--- src/rtl/mem_access_unit.sv ---
// mem_access_unit
//
// Pipeline-side initiator for the byte-organised data memory. A load or store
// request from the MEM stage runs as 1, 2 or 4 single-byte memory cycles,
// most significant byte first. Illegal requests (size 11, misaligned, or
// extending past the end of memory) complete in one cycle with err set, and
// never touch the memory strobes. busy stalls the pipeline until the access
// completes.
//
// Ports
//   clk, rst_n        clock (rising edge), asynchronous active-low reset
//   req_valid         request strobe, sampled only while idle
//   req_write         1 = store, 0 = load
//   req_size[1:0]     00 byte, 01 halfword, 10 word, 11 illegal
//   req_signed        loads only: sign-extend the result
//   req_addr[31:0]    byte address
//   req_wdata[31:0]   store data; only the low 8*size bits are used
//   busy              high whenever an access is in flight
//   done              one-cycle completion pulse
//   err               valid with done: request was rejected
//   rdata[31:0]       load result, updated only by a successful load
//   mem_address[31:0] byte address to memory
//   mem_memread       read strobe
//   mem_memwrite      write strobe
//   mem_writedata[7:0] byte to write
//   mem_read_data[7:0] byte from memory, combinational from mem_address
module mem_access_unit #(
  parameter int MEM_BYTES = 40
) (
  input  logic        clk,
  input  logic        rst_n,
  input  logic        req_valid,
  input  logic        req_write,
  input  logic [1:0]  req_size,
  input  logic        req_signed,
  input  logic [31:0] req_addr,
  input  logic [31:0] req_wdata,
  output logic        busy,
  output logic        done,
  output logic        err,
  output logic [31:0] rdata,
  output logic [31:0] mem_address,
  output logic        mem_memread,
  output logic        mem_memwrite,
  output logic [7:0]  mem_writedata,
  input  logic [7:0]  mem_read_data
);

  typedef enum logic [1:0] {IDLE, ACCESS, RESP} state_t;

  state_t      state;
  logic [1:0]  beat;
  logic [1:0]  last_beat;

  // Request attributes held for the duration of the access.
  logic        wr_q;
  logic [1:0]  size_q;
  logic        sgn_q;

  // Shared shift register: stores shift bytes out of the top, loads shift
  // read bytes into the bottom.
  logic [31:0] shreg;

  logic [2:0]  req_nbytes;
  logic [32:0] req_end;
  logic        req_bad;
  logic [31:0] wdata_aligned;
  logic [31:0] load_word;

  // Sign/zero extension of the assembled load value.
  function automatic logic [31:0] extend(input logic [31:0] w,
                                         input logic [1:0]  sz,
                                         input logic        sg);
    logic signed [7:0]  b;
    logic signed [15:0] h;
    b = w[7:0];
    h = w[15:0];
    case (sz)
      2'b00:   extend = sg ? 32'(b) : {24'h0, w[7:0]};
      2'b01:   extend = sg ? 32'(h) : {16'h0, w[15:0]};
      default: extend = w;
    endcase
  endfunction

  // Request decode; feeds registers only, never an output directly.
  always_comb begin
    case (req_size)
      2'b00:   req_nbytes = 3'd1;
      2'b01:   req_nbytes = 3'd2;
      default: req_nbytes = 3'd4;
    endcase
    // 33-bit end address so an address near 2^32 cannot wrap into range.
    req_end = {1'b0, req_addr} + 33'(req_nbytes) - 33'd1;
    req_bad = (req_size == 2'b11)
           || (req_size == 2'b01 && req_addr[0])
           || (req_size == 2'b10 && req_addr[1:0] != 2'b00)
           || (req_end >= 33'(MEM_BYTES));
    // Left-justify store data so the first byte to send is always [31:24].
    case (req_size)
      2'b00:   wdata_aligned = {req_wdata[7:0], 24'h0};
      2'b01:   wdata_aligned = {req_wdata[15:0], 16'h0};
      default: wdata_aligned = req_wdata;
    endcase
  end

  assign load_word = {shreg[23:0], mem_read_data};
  assign busy      = (state != IDLE);

  // Control and all outputs.
  always_ff @(posedge clk or negedge rst_n) begin
    if (!rst_n) begin
      state         <= IDLE;
      beat          <= 2'd0;
      last_beat     <= 2'd0;
      done          <= 1'b0;
      err           <= 1'b0;
      rdata         <= 32'h0;
      mem_address   <= 32'h0;
      mem_memread   <= 1'b0;
      mem_memwrite  <= 1'b0;
      mem_writedata <= 8'h0;
    end else begin
      case (state)
        IDLE: begin
          done <= 1'b0;
          err  <= 1'b0;
          if (req_valid) begin
            if (req_bad) begin
              state <= RESP;
              done  <= 1'b1;
              err   <= 1'b1;
            end else begin
              // First beat is presented in the cycle right after acceptance.
              state         <= ACCESS;
              beat          <= 2'd0;
              last_beat     <= 2'(req_nbytes - 3'd1);
              mem_address   <= req_addr;
              mem_memread   <= !req_write;
              mem_memwrite  <= req_write;
              mem_writedata <= req_write ? wdata_aligned[31:24] : 8'h0;
            end
          end
        end
        // ---- ACCESS: one byte per cycle ----
        ACCESS: begin
          if (beat == last_beat) begin
            state         <= RESP;
            done          <= 1'b1;
            err           <= 1'b0;
            mem_address   <= 32'h0;
            mem_memread   <= 1'b0;
            mem_memwrite  <= 1'b0;
            mem_writedata <= 8'h0;
            if (!wr_q)
              rdata <= extend(load_word, size_q, sgn_q);
          end else begin
            beat        <= beat + 2'd1;
            mem_address <= mem_address + 32'd1;
            if (wr_q)
              mem_writedata <= shreg[31:24];
          end
        end
        // ---- RESP: done/err pulse, then back to idle ----
        RESP: begin
          state <= IDLE;
          done  <= 1'b0;
          err   <= 1'b0;
        end
        default: begin
          state <= IDLE;
          done  <= 1'b0;
          err   <= 1'b0;
        end
      endcase
    end
  end

  // Data path registers; no reset needed, they are always loaded on accept.
  always_ff @(posedge clk) begin
    if (state == IDLE && req_valid) begin
      wr_q   <= req_write;
      size_q <= req_size;
      sgn_q  <= req_signed;
      shreg  <= {wdata_aligned[23:0], 8'h0};
    end else if (state == ACCESS) begin
      shreg  <= load_word;
    end
  end

endmodule

--- config.mk ---
export PLATFORM = asap7
export DESIGN_NAME = mem_access_unit
export DESIGN_NICKNAME = d
export VERILOG_FILES = /design/src/rtl/mem_access_unit.sv
export SDC_FILE = /design/constraint.sdc
export NUM_CORES = 1
export LEC_CHECK = 0
export BUFFER_PORTS_ARGS = -buffer_cell BUFx4_ASAP7_75t_R
export CAP_MARGIN = 20
export CORE_UTILIZATION = 53
export CORNER = TC
export DETAILED_ROUTE_END_ITERATION = 10
export PLACE_DENSITY_LB_ADDON = 0.15
export RECOVER_POWER = 25
export SETUP_SLACK_MARGIN = 30.0
export SYNTH_ARGS = -nofsm -noshare
export SYNTH_HDL_FRONTEND = slang
export SYNTH_SLANG_ARGS = --single-unit
--- constraint.sdc ---
# times in ps, capacitances in fF
create_clock -name clk -period 470 [get_ports clk]
set_input_delay 0 -clock clk [delete_from_list [all_inputs] [get_ports clk]]
set_output_delay 0 -clock clk [all_outputs]
set_load 1 [all_outputs]
==> run_results.csv, run 1 <==
group,metric,value,unit
critical_path,cp_slowest_cell,"DFFASRHQNx1",
logic_synthesis,synth_top_area_share,24.8,%
floorplan,rows,56,
clock_tree,clkTransAtPathRegs,15,ps
sta,finalSetupTns,0,ps
sta,fin_crit_sh,89.6,%
grt,grt_max_degree,83,
drt,avgViaCountPerCell,7.48,
drt,route.vias.total,11083,
finish,diodes,0,
logic_synthesis,yosys_warnings,1,
flow_run,max_cap_violations,0,
grt,track_usage,12.3,%
logic_synthesis,seq_area_frac_synth,33.2,%
logic_synthesis,avgSynthCellArea,0.127,µm²
clock_tree,clk_latency,84,ps
finish,final_core_util,69.8,%
placed_design,port_buffers,155,
drt,avgRoutedWirePerCell,2.09,µm
grt,grt_pass1_wl,4900,µm
sta,worst_slack,48.9,ps
critical_path,r2r-start,"mem_address[3]",
logic_synthesis,synth-simple-area-share,22.4,%
logic_synthesis,synth_seq_cells,118,
floorplan,initial_utilization,54.0,%
drt,drtPass1Iterations,4,
clock_tree,clockBufferDepth,2,
logic_synthesis,synth_comb_area_leader,"compound AO/OA/AOI/OAI gates",
critical_path,cp.required,535,ps
placed_design,place_hpwl,2210,µm
logic_synthesis,synth_xor_area_share,3.97,%
worst_hold_path,hold_path.class,"in -> reg",
clock_tree,cts_tree,"built",
logic_synthesis,yosys.area.top_type,"DFFASRHQNx1",
critical_path,cp-start-kind,"register",
critical_path,worstPathArrival,486,ps
logic_synthesis,synthAdderAreaFrac,0,%
finish,fillCellCount,1192,
sta,grt_setup_unrepaired,"false",
logic_synthesis,synth_compound_area_share,30.4,%
critical_path,crit_top_cell,"OR3x1",
grt,gr-total-overflow,0,
placed_design,dp_worst_setup_slack,19.3,ps
placed_design,globalplace.congestion,0.590,
pwr,ir_drop,3440,µV
worst_hold_path,hp-start,"req_size[1]",
logic_synthesis,synth_cell_type_count,41,
placed_design,placed_area,145,µm²
finish,nets,1435,
sta,maxSlewViolCount,83,
drt,drt-initial-drc-count,365,
logic_synthesis,syn_inst,988,
floorplan,coreArea,232,µm²
critical_path,crit_path_start,"mem_address[3]",
pwr,power_density,4820,nW/µm²
floorplan,die_w,17.4,µm
logic_synthesis,synth_ff_type,"DFFASRHQNx1",
sta,skew,5.95,ps
critical_path,path_max_fanout,3,
finish,final_common_cell,"INVx1",
finish,final_cell_mix,"165 x INVx1, 156 x BUFx4, 151 x BUFx2, 85 x AO21x1",
floorplan,die_area,302,µm²
finish,design_area,162,µm²
drt,antenna_left,0,
sta,slew_headroom,-25.3,%
sta,min_period,421,ps
sta,setup_viol,0,
outcome,violations,"slew limit",
logic_synthesis,synthArstFlopShare,69.5,%
sta,worstMarginPinSlew,401,ps
floorplan,die_h,17.4,µm
floorplan,ios,156,
logic_synthesis,syn_area,125,µm²
critical_path,slowest_delay,64,ps
critical_path,crit_chain,"OR3x1 -> OR5x1 -> OR4x1 -> OR3x1 -> OR3x2 -> OR4x1 -> OR3x1 -> OA211x2 -> AOI211x1",
clock_tree,clock_sinks,118,
grt,grt_pass1_vias,10086,
drt,drc,0,
drt,wirelength,3100,µm
outcome,status,"complete, but fails checks",
clock_tree,htreeDepth,4,
pwr,p_leak,0.148,µW
clock_tree,cts_buffers,17,
logic_synthesis,synth_area_leaders,"DFFASRHQNx1 25%, DFFHQNx1 8.4%, AO21x1 6.0%",
sta,finalHoldViolCount,0,
critical_path,setup.worst_path.class,"reg -> reg",
finish,drive_above_1_share,39.7,%
sta,clock.fmax,2370,MHz
finish,syn2layout_area_growth,29.2,%
critical_path,crit_path_end_kind,"register",
clock_tree,clock-root-buffer,"BUFx4",
pwr,finalPower,780,µW
[where the power goes]
group,internal [µW],switching [µW],leakage [µW]
Clock,216,134,0.00787
Combinational,82.2,82.1,0.117
Sequential,259,7.05,0.0232
Total,557,223,0.148
[final timing paths]
check	slack, ps	to	depth (start not counted)
worst max register to register	49	mem_address[31]	9
max in group asynchronous	294	rdata[25]	6
worst min register to register	57	mem_writedata[2]	1
worst max-delay path	49	mem_address[31]	9
min in group asynchronous	64	mem_address[17]	6
worst min-delay path	2	shreg[28]	4
[cells in the mapped netlist, drive strengths merged, types with 16 or more instances]
| master | count |
|---|---|
| OA21 | 16 |
| BUF | 68 |
| NAND2 | 49 |
| NOR2 | 42 |
| AND2 | 26 |
| AND4 | 20 |
| DFFHQN | 36 |
| OR4 | 34 |
| DFFASRHQN | 82 |
| AND3 | 29 |
| INV | 165 |
| AO222 | 23 |
| OA211 | 51 |
| OR3 | 30 |
| AO32 | 21 |
| OAI21 | 30 |
| AOI21 | 45 |
| AO21 | 86 |
| XNOR2 | 25 |
[registers in the layout (all words and copies together), names as in the netlist, 2 cells and up]
| name | count |
|---|---|
| beat | 2 |
| rdata | 32 |
| shreg | 32 |
| mem_writedata | 8 |
| size_q | 2 |
| mem_address | 32 |
| state | 2 |
| last_beat | 2 |
[worst max-delay path, delay by kind of cell (launching register included)]
family | cells | cell delay (ps)
DFF | 1 | 64
and+or+nand+nor | 7 | 285
AOI/OAI and AO/OA | 2 | 53
[repair_timing]
action	in CTS	in global routing
hold endpoints to repair	151	0
hold buffers	149	0
pin swaps	2	2
gates cloned	0	0
endpoints found under the setup margin	1	1
setup buffers	3	6
[per-layer routing]
metal | track usage (%) | wire length [µm]
M4 | 3.10 | 338
M7 | 0 | 0
M2 | 28.5 | 1080
M5 | 2.94 | 101
M3 | 25.5 | 1580
M6 | 0 | 0
[per-stage QoR]
stage / hold WS (ps) / instances
2_1_floorplan: -21.2 / 1069
3_3_place_gp: 21.3 / 1291
3_5_place_dp: 22.1 / 1291
4_1_cts: 0.143 / 1475
5_1_grt: 0.259 / 1481
6_report: 2.18 / 1481
[kinds of logic (layout without fill, tap and decap cells)]
kind of cell,Yosys count,after routing
AND/OR/NAND/NOR,285,285
buffers and inverters,233,533
AO/OA/AOI/OAI,320,320
XOR/XNOR,31,31
other,1,82
flip-flops,118,118
[cell type report]
cell class	instances	area, µm²	share of cell area, %
Multi-Input combinational cell	636	71.1	44.0
Sequential cell	118	41.6	25.7
Timing Repair Buffer	336	29.5	18.3
Inverter	165	7.22	4.46
Clock buffer	25	4.80	2.97
Tie cell	82	3.59	2.22
Tap cell	112	3.27	2.02
Clock inverter	7	0.656	0.406
(Power assumes the default switching activity.)
==> run 2, diff against run 1 <==
MAX_ROUTING_LAYER = M5   (was default)
==> run 2 against run 1 <==
- the flow still finishes with violations (slew limit)
- combinational power about the same
- sequential share of layout area decreased by 0.088 points
- total power decreased by 1.5%
- core utilization increased by 0.24 points
- critical path depth unchanged
- sequential cell count unchanged
- routed wire length decreased by 0.58%
- via count decreased by 0.71%
- critical endpoint unchanged
- largest cell class unchanged
==> run_results.csv, run 2 (synthesized netlist as in run 1, its figures left out) <==
group,metric,value,unit
outcome,status,"complete, but fails checks",
outcome,violations,"slew limit",
sta,finalHoldViolCount,0,
grt,grt-busiest-layer,"M2",
pwr,power_density,4740,nW/µm²
critical_path,cp_slowest_cell,"DFFASRHQNx1",
floorplan,die_h,17.4,µm
floorplan,die_w,17.4,µm
clock_tree,clk_latency,86,ps
clock_tree,cts_tree,"built",
finish,fillCellCount,1216,
finish,multi_input_area,71.1,µm²
grt,gr-total-overflow,0,
critical_path,cp.required,530,ps
finish,regArea,41.6,µm²
clock_tree,clock-root-buffer,"BUFx4",
clock_tree,cts_buffers,17,
critical_path,setup.worst_path.class,"reg -> reg",
finish,nets,1446,
finish,final_common_cell,"BUFx2",
drt,avgRoutedWirePerCell,2.07,µm
finish,reg_top3,"mem_address: 32 flops, rdata: 32 flops, shreg: 32 flops",
drt,route.vias.total,11004,
drt,wirelength,3080,µm
sta,fin_crit_sh,92.4,%
grt,track_usage,15.9,%
floorplan,ios,156,
drt,drtPass1Iterations,4,
sta,finalSetupTns,0,ps
sta,clock.fmax,2300,MHz
grt,grt_pass1_vias,9949,
drt,drt-initial-drc-count,285,
critical_path,crit_chain,"OR3x1 -> OR5x1 -> OR4x1 -> OR3x1 -> OR3x2 -> OR4x1 -> OR3x1 -> OA211x2 -> AOI211x1",
floorplan,die_area,302,µm²
pwr,ir_drop,2970,µV
clock_tree,htreeDepth,4,
clock_tree,clock_sinks,118,
floorplan,coreArea,232,µm²
finish,final_cell_mix,"167 x BUFx2, 165 x INVx1, 156 x BUFx4, 85 x AO21x1",
drt,wl_m3,1540,µm
critical_path,worstPathArrival,495,ps
sta,setup_viol,0,
sta,worst_hold_slack,3.54,ps
critical_path,crit_path_end_kind,"register",
sta,slew_headroom,-26.6,%
drt,wl_m4,306,µm
placed_design,port_buffers,155,
sta,grt_setup_unrepaired,"false",
critical_path,cp-start-kind,"register",
pwr,p_leak,0.148,µW
placed_design,dp_cells,1290,
clock_tree,clkTransAtPathRegs,16,ps
sta,worstMarginPinSlew,405,ps
critical_path,reg2reg_depth,9,
floorplan,initial_utilization,54.0,%
critical_path,crit_top_cell,"OR3x1",
grt,grt_max_degree,83,
sta,maxSlewViolCount,83,
finish,finalNonFillerCells,1492,
sta,min_period,434,ps
critical_path,path_max_fanout,3,
drt,avgViaCountPerCell,7.38,
finish,diodes,0,
floorplan,rows,56,
clock_tree,clockBufferDepth,2,
finish,drive_above_1_share,40.2,%
sta,worst_slack,35.7,ps
grt,m4_usage,2.23,%
finish,syn2layout_area_growth,29.7,%
placed_design,globalplace.congestion,0.622,
critical_path,slowest_delay,63,ps
placed_design,dp_worst_setup_slack,21.9,ps
worst_hold_path,whs_path_depth,5,
grt,use_m3,25.2,%
grt,grtUsagem2,28.7,%
worst_hold_path,hold_path.class,"in -> reg",
drt,wl_m2,1120,µm
placed_design,place_hpwl,2180,µm
grt,grt_pass1_wl,4870,µm
drt,drc,0,
drt,antenna_left,0,
flow_run,max_cap_violations,0,
sta,skew,7.46,ps
==> run 2: where the power goes <==
group	switching (µW)	internal, µW
Sequential	7.21	259
Combinational	82.6	84.4
Clock	134	202
==> run 2: worst max-delay path, delay by kind of cell, from the launching register on <==
kind            cells  cell delay, ps
compound gates      2              53
flops               1              63
simple gates        7             294
==> run 2: final cells by class <==
cell class | count | area share (%)
Multi-Input combinational cell | 636 | 43.8
Sequential cell | 118 | 25.6
Timing Repair Buffer | 347 | 18.7
Inverter | 165 | 4.45
Clock buffer | 24 | 2.76
Tie cell | 82 | 2.21
Tap cell | 112 | 2.01
Clock inverter | 8 | 0.458
==> run 2: path summary, 6_finish.rpt <==
kind	from	to	slack, ps
hold / removal	req_addr[23]	mem_address[23]	4
min in group asynchronous	rst_n	mem_address[10]	61
max in group asynchronous	rst_n	rdata[1]	300
hold reg to reg	rdata[21]	rdata[21]	57
setup / recovery	mem_address[5]	mem_address[31]	36
setup reg to reg	mem_address[5]	mem_address[31]	36
==> run 2: metrics by stage <==
step / utilization [%] / total power [µW] / instance area, µm²
final: 70.0 / 769 / 162
after floorplan: - / 377 / 129
after global placement: 62.4 / 410 / 145
after detailed placement: 62.4 / 411 / 145
after CTS: 69.7 / 767 / 162
after global routing: 70.0 / 787 / 162
==> run 2: timing repair <==
action / CTS / global route
gates cloned: 0 / 0
setup buffers: 2 / 3
pin swaps: 1 / 2
hold endpoints to repair: 151 / 6
endpoints found under the setup margin: 1 / 1
hold buffers: 159 / 6
==> run 2: metal layers <==
metal  share of wire [%]  vias up
M1                     -     4204
M2                    36     5918
M3                    50      772
M4                   9.9      110
M5                   3.5        0
M6                     0        0
M7                     0        -
==> run 3, diff against run 2 <==
BUFFER_PORTS_ARGS = -buffer_cell BUFx2_ASAP7_75t_R   (was -buffer_cell BUFx4_ASAP7_75t_R)
CAP_MARGIN = default   (was 20)
CTS_CLUSTER_SIZE = 28   (was default)
==> run 3 against run 2 <==
- the run still ends with slew limit unresolved
- routed wire length rose by 1.7%
- non-clock buffer count rose by 17
- count of clock-buffer cells in the layout fell by 3
- largest cell class unchanged
==> run_results.csv, run 3 (synthesized netlist as in run 1, its figures left out) <==
group,metric,value,unit
finish,final_cell_mix,"340 x BUFx2, 165 x INVx1, 85 x AO21x1, 82 x DFFASRHQNx1, 82 x TIEHIx1",
placed_design,globalplace.congestion,0.631,
sta,slew_headroom,-1.89,%
critical_path,worstPathArrival,491,ps
clock_tree,clk_latency,85,ps
floorplan,initial_utilization,54.0,%
drt,avgRoutedWirePerCell,2.08,µm
finish,diodes,0,
floorplan,rows,56,
clock_tree,cts_tree,"built",
outcome,status,"complete, but fails checks",
flow_run,max_cap_violations,0,
critical_path,cp-start-kind,"register",
floorplan,die_h,17.4,µm
grt,track_usage,16.2,%
pwr,finalPower,808,µW
sta,skew,6.46,ps
finish,multi_input_area,71.1,µm²
finish,final_common_cell,"BUFx2",
sta,worstMarginPinSlew,326,ps
drt,avgViaCountPerCell,7.36,
finish,drive_above_1_share,40.9,%
sta,fin_crit_sh,91.8,%
sta,grt_setup_unrepaired,"true",
clock_tree,clkTransAtPathRegs,16,ps
floorplan,die_area,302,µm²
finish,regArea,41.6,µm²
clock_tree,clock_sinks,118,
pwr,power_density,5030,nW/µm²
pwr,p_leak,0.139,µW
drt,antenna_left,0,
drt,drtPass1Iterations,6,
clock_tree,clockBufferDepth,2,
clock_tree,clock-root-buffer,"BUFx4",
finish,fillCellCount,1219,
clock_tree,cts_resized,0,
pwr,ir_drop,3500,µV
critical_path,setup.worst_path.class,"reg -> reg",
placed_design,dp_worst_setup_slack,21.2,ps
finish,syn2layout_area_growth,28.3,%
critical_path,crit_path_end_kind,"register",
finish,nets,1463,
grt,grt_pass1_vias,10216,
grt,grt_pass1_wl,4960,µm
clock_tree,cts_buffers,17,
sta,finalHoldViolCount,0,
drt,drt-initial-drc-count,324,
floorplan,die_w,17.4,µm
placed_design,port_buffers,155,
grt,grt_max_degree,66,
outcome,violations,"slew limit",
grt,gr-total-overflow,0,
floorplan,ios,156,
sta,setup_viol,0,
drt,drc,0,
critical_path,r2r_slack,39,ps
critical_path,cp.required,530,ps
sta,min_period,431,ps
drt,wirelength,3130,µm
floorplan,coreArea,232,µm²
sta,clock.fmax,2320,MHz
clock_tree,htreeDepth,4,
critical_path,path_max_fanout,3,
sta,worst_hold_slack,0.328,ps
worst_hold_path,hold_path.class,"in -> async",
placed_design,place_hpwl,2160,µm
sta,worst_slack,38.7,ps
finish,reg_top3,"mem_address: 32 flops, rdata: 32 flops, shreg: 32 flops",
sta,maxSlewViolCount,22,
drt,route.vias.total,11104,
-- run 3: cell count changes in the layout (fill, tap and decap cells not counted), sizes merged --
cell | before | now
BUF | 371 | 385
CKINVDC | 0 | 4
INV | 173 | 172
-- run 3: critical path, stage by stage (launching register included) --
cell and delay [ps]:
DFFASRHQNx1 65, OR3x1 41, OR5x1 55, OR4x1 43, OR3x1 35, OR3x2 38
OR4x1 41, OR3x1 35, OA211x2 39, AOI211x1 15
-- run 3: repair_timing --
item                       4_1_cts  5_1_grt
pin swaps                        3        5
hold buffers                   183        0
cloned                           0        0
setup buffers                    3        1
setup endpoints to repair        1        1
hold endpoints to repair       159        0
-- run 3: path summary, 6_finish.rpt --
check	cells past startpoint	startpoint	endpoint
max	9	mem_address[3]	mem_address[31]
min	6	rst_n	mem_address[9]
max reg2reg	9	mem_address[3]	mem_address[31]
min reg2reg	1	rdata[20]	rdata[20]
max in group asynchronous	6	rst_n	rdata[13]
min in group clk	5	req_addr[27]	mem_address[27]
-- run 3: layer usage --
metal	GRT usage [%]	wire, µm
M7	-	0
M6	-	0
M5	2.95	101
M4	2.50	318
M3	26.2	1580
M2	28.8	1130
-- run 3: cell type report --
cell class / instances / area share (%)
multi-input cells: 636 / 44.3
flip-flops and latches: 118 / 25.9
repair buffers: 364 / 16.8
inverters: 165 / 4.50
clock buffers: 21 / 2.96
tie cells: 82 / 2.23
well taps: 112 / 2.03
clock inverters: 11 / 1.25
-- run 3: power breakdown --
| part | leakage [µW] | switching, µW | internal [µW] |
|---|---|---|---|
| clock network | 0.00872 | 149 | 229 |
| registers | 0.0232 | 9.15 | 258 |
| logic | 0.107 | 82.3 | 79.5 |
| total | 0.139 | 240 | 567 |
-- run 3: per-stage QoR --
stage          cell area (µm²)  util (%)  setup TNS [ps]  cells
2_1_floorplan              129         -           -7.81   1069
3_3_place_gp               140      60.5               0   1290
3_5_place_dp               140      60.5               0   1290
4_1_cts                    161      69.2               0   1508
5_1_grt                    161      69.2               0   1509
6_report                   161      69.2               0   1509
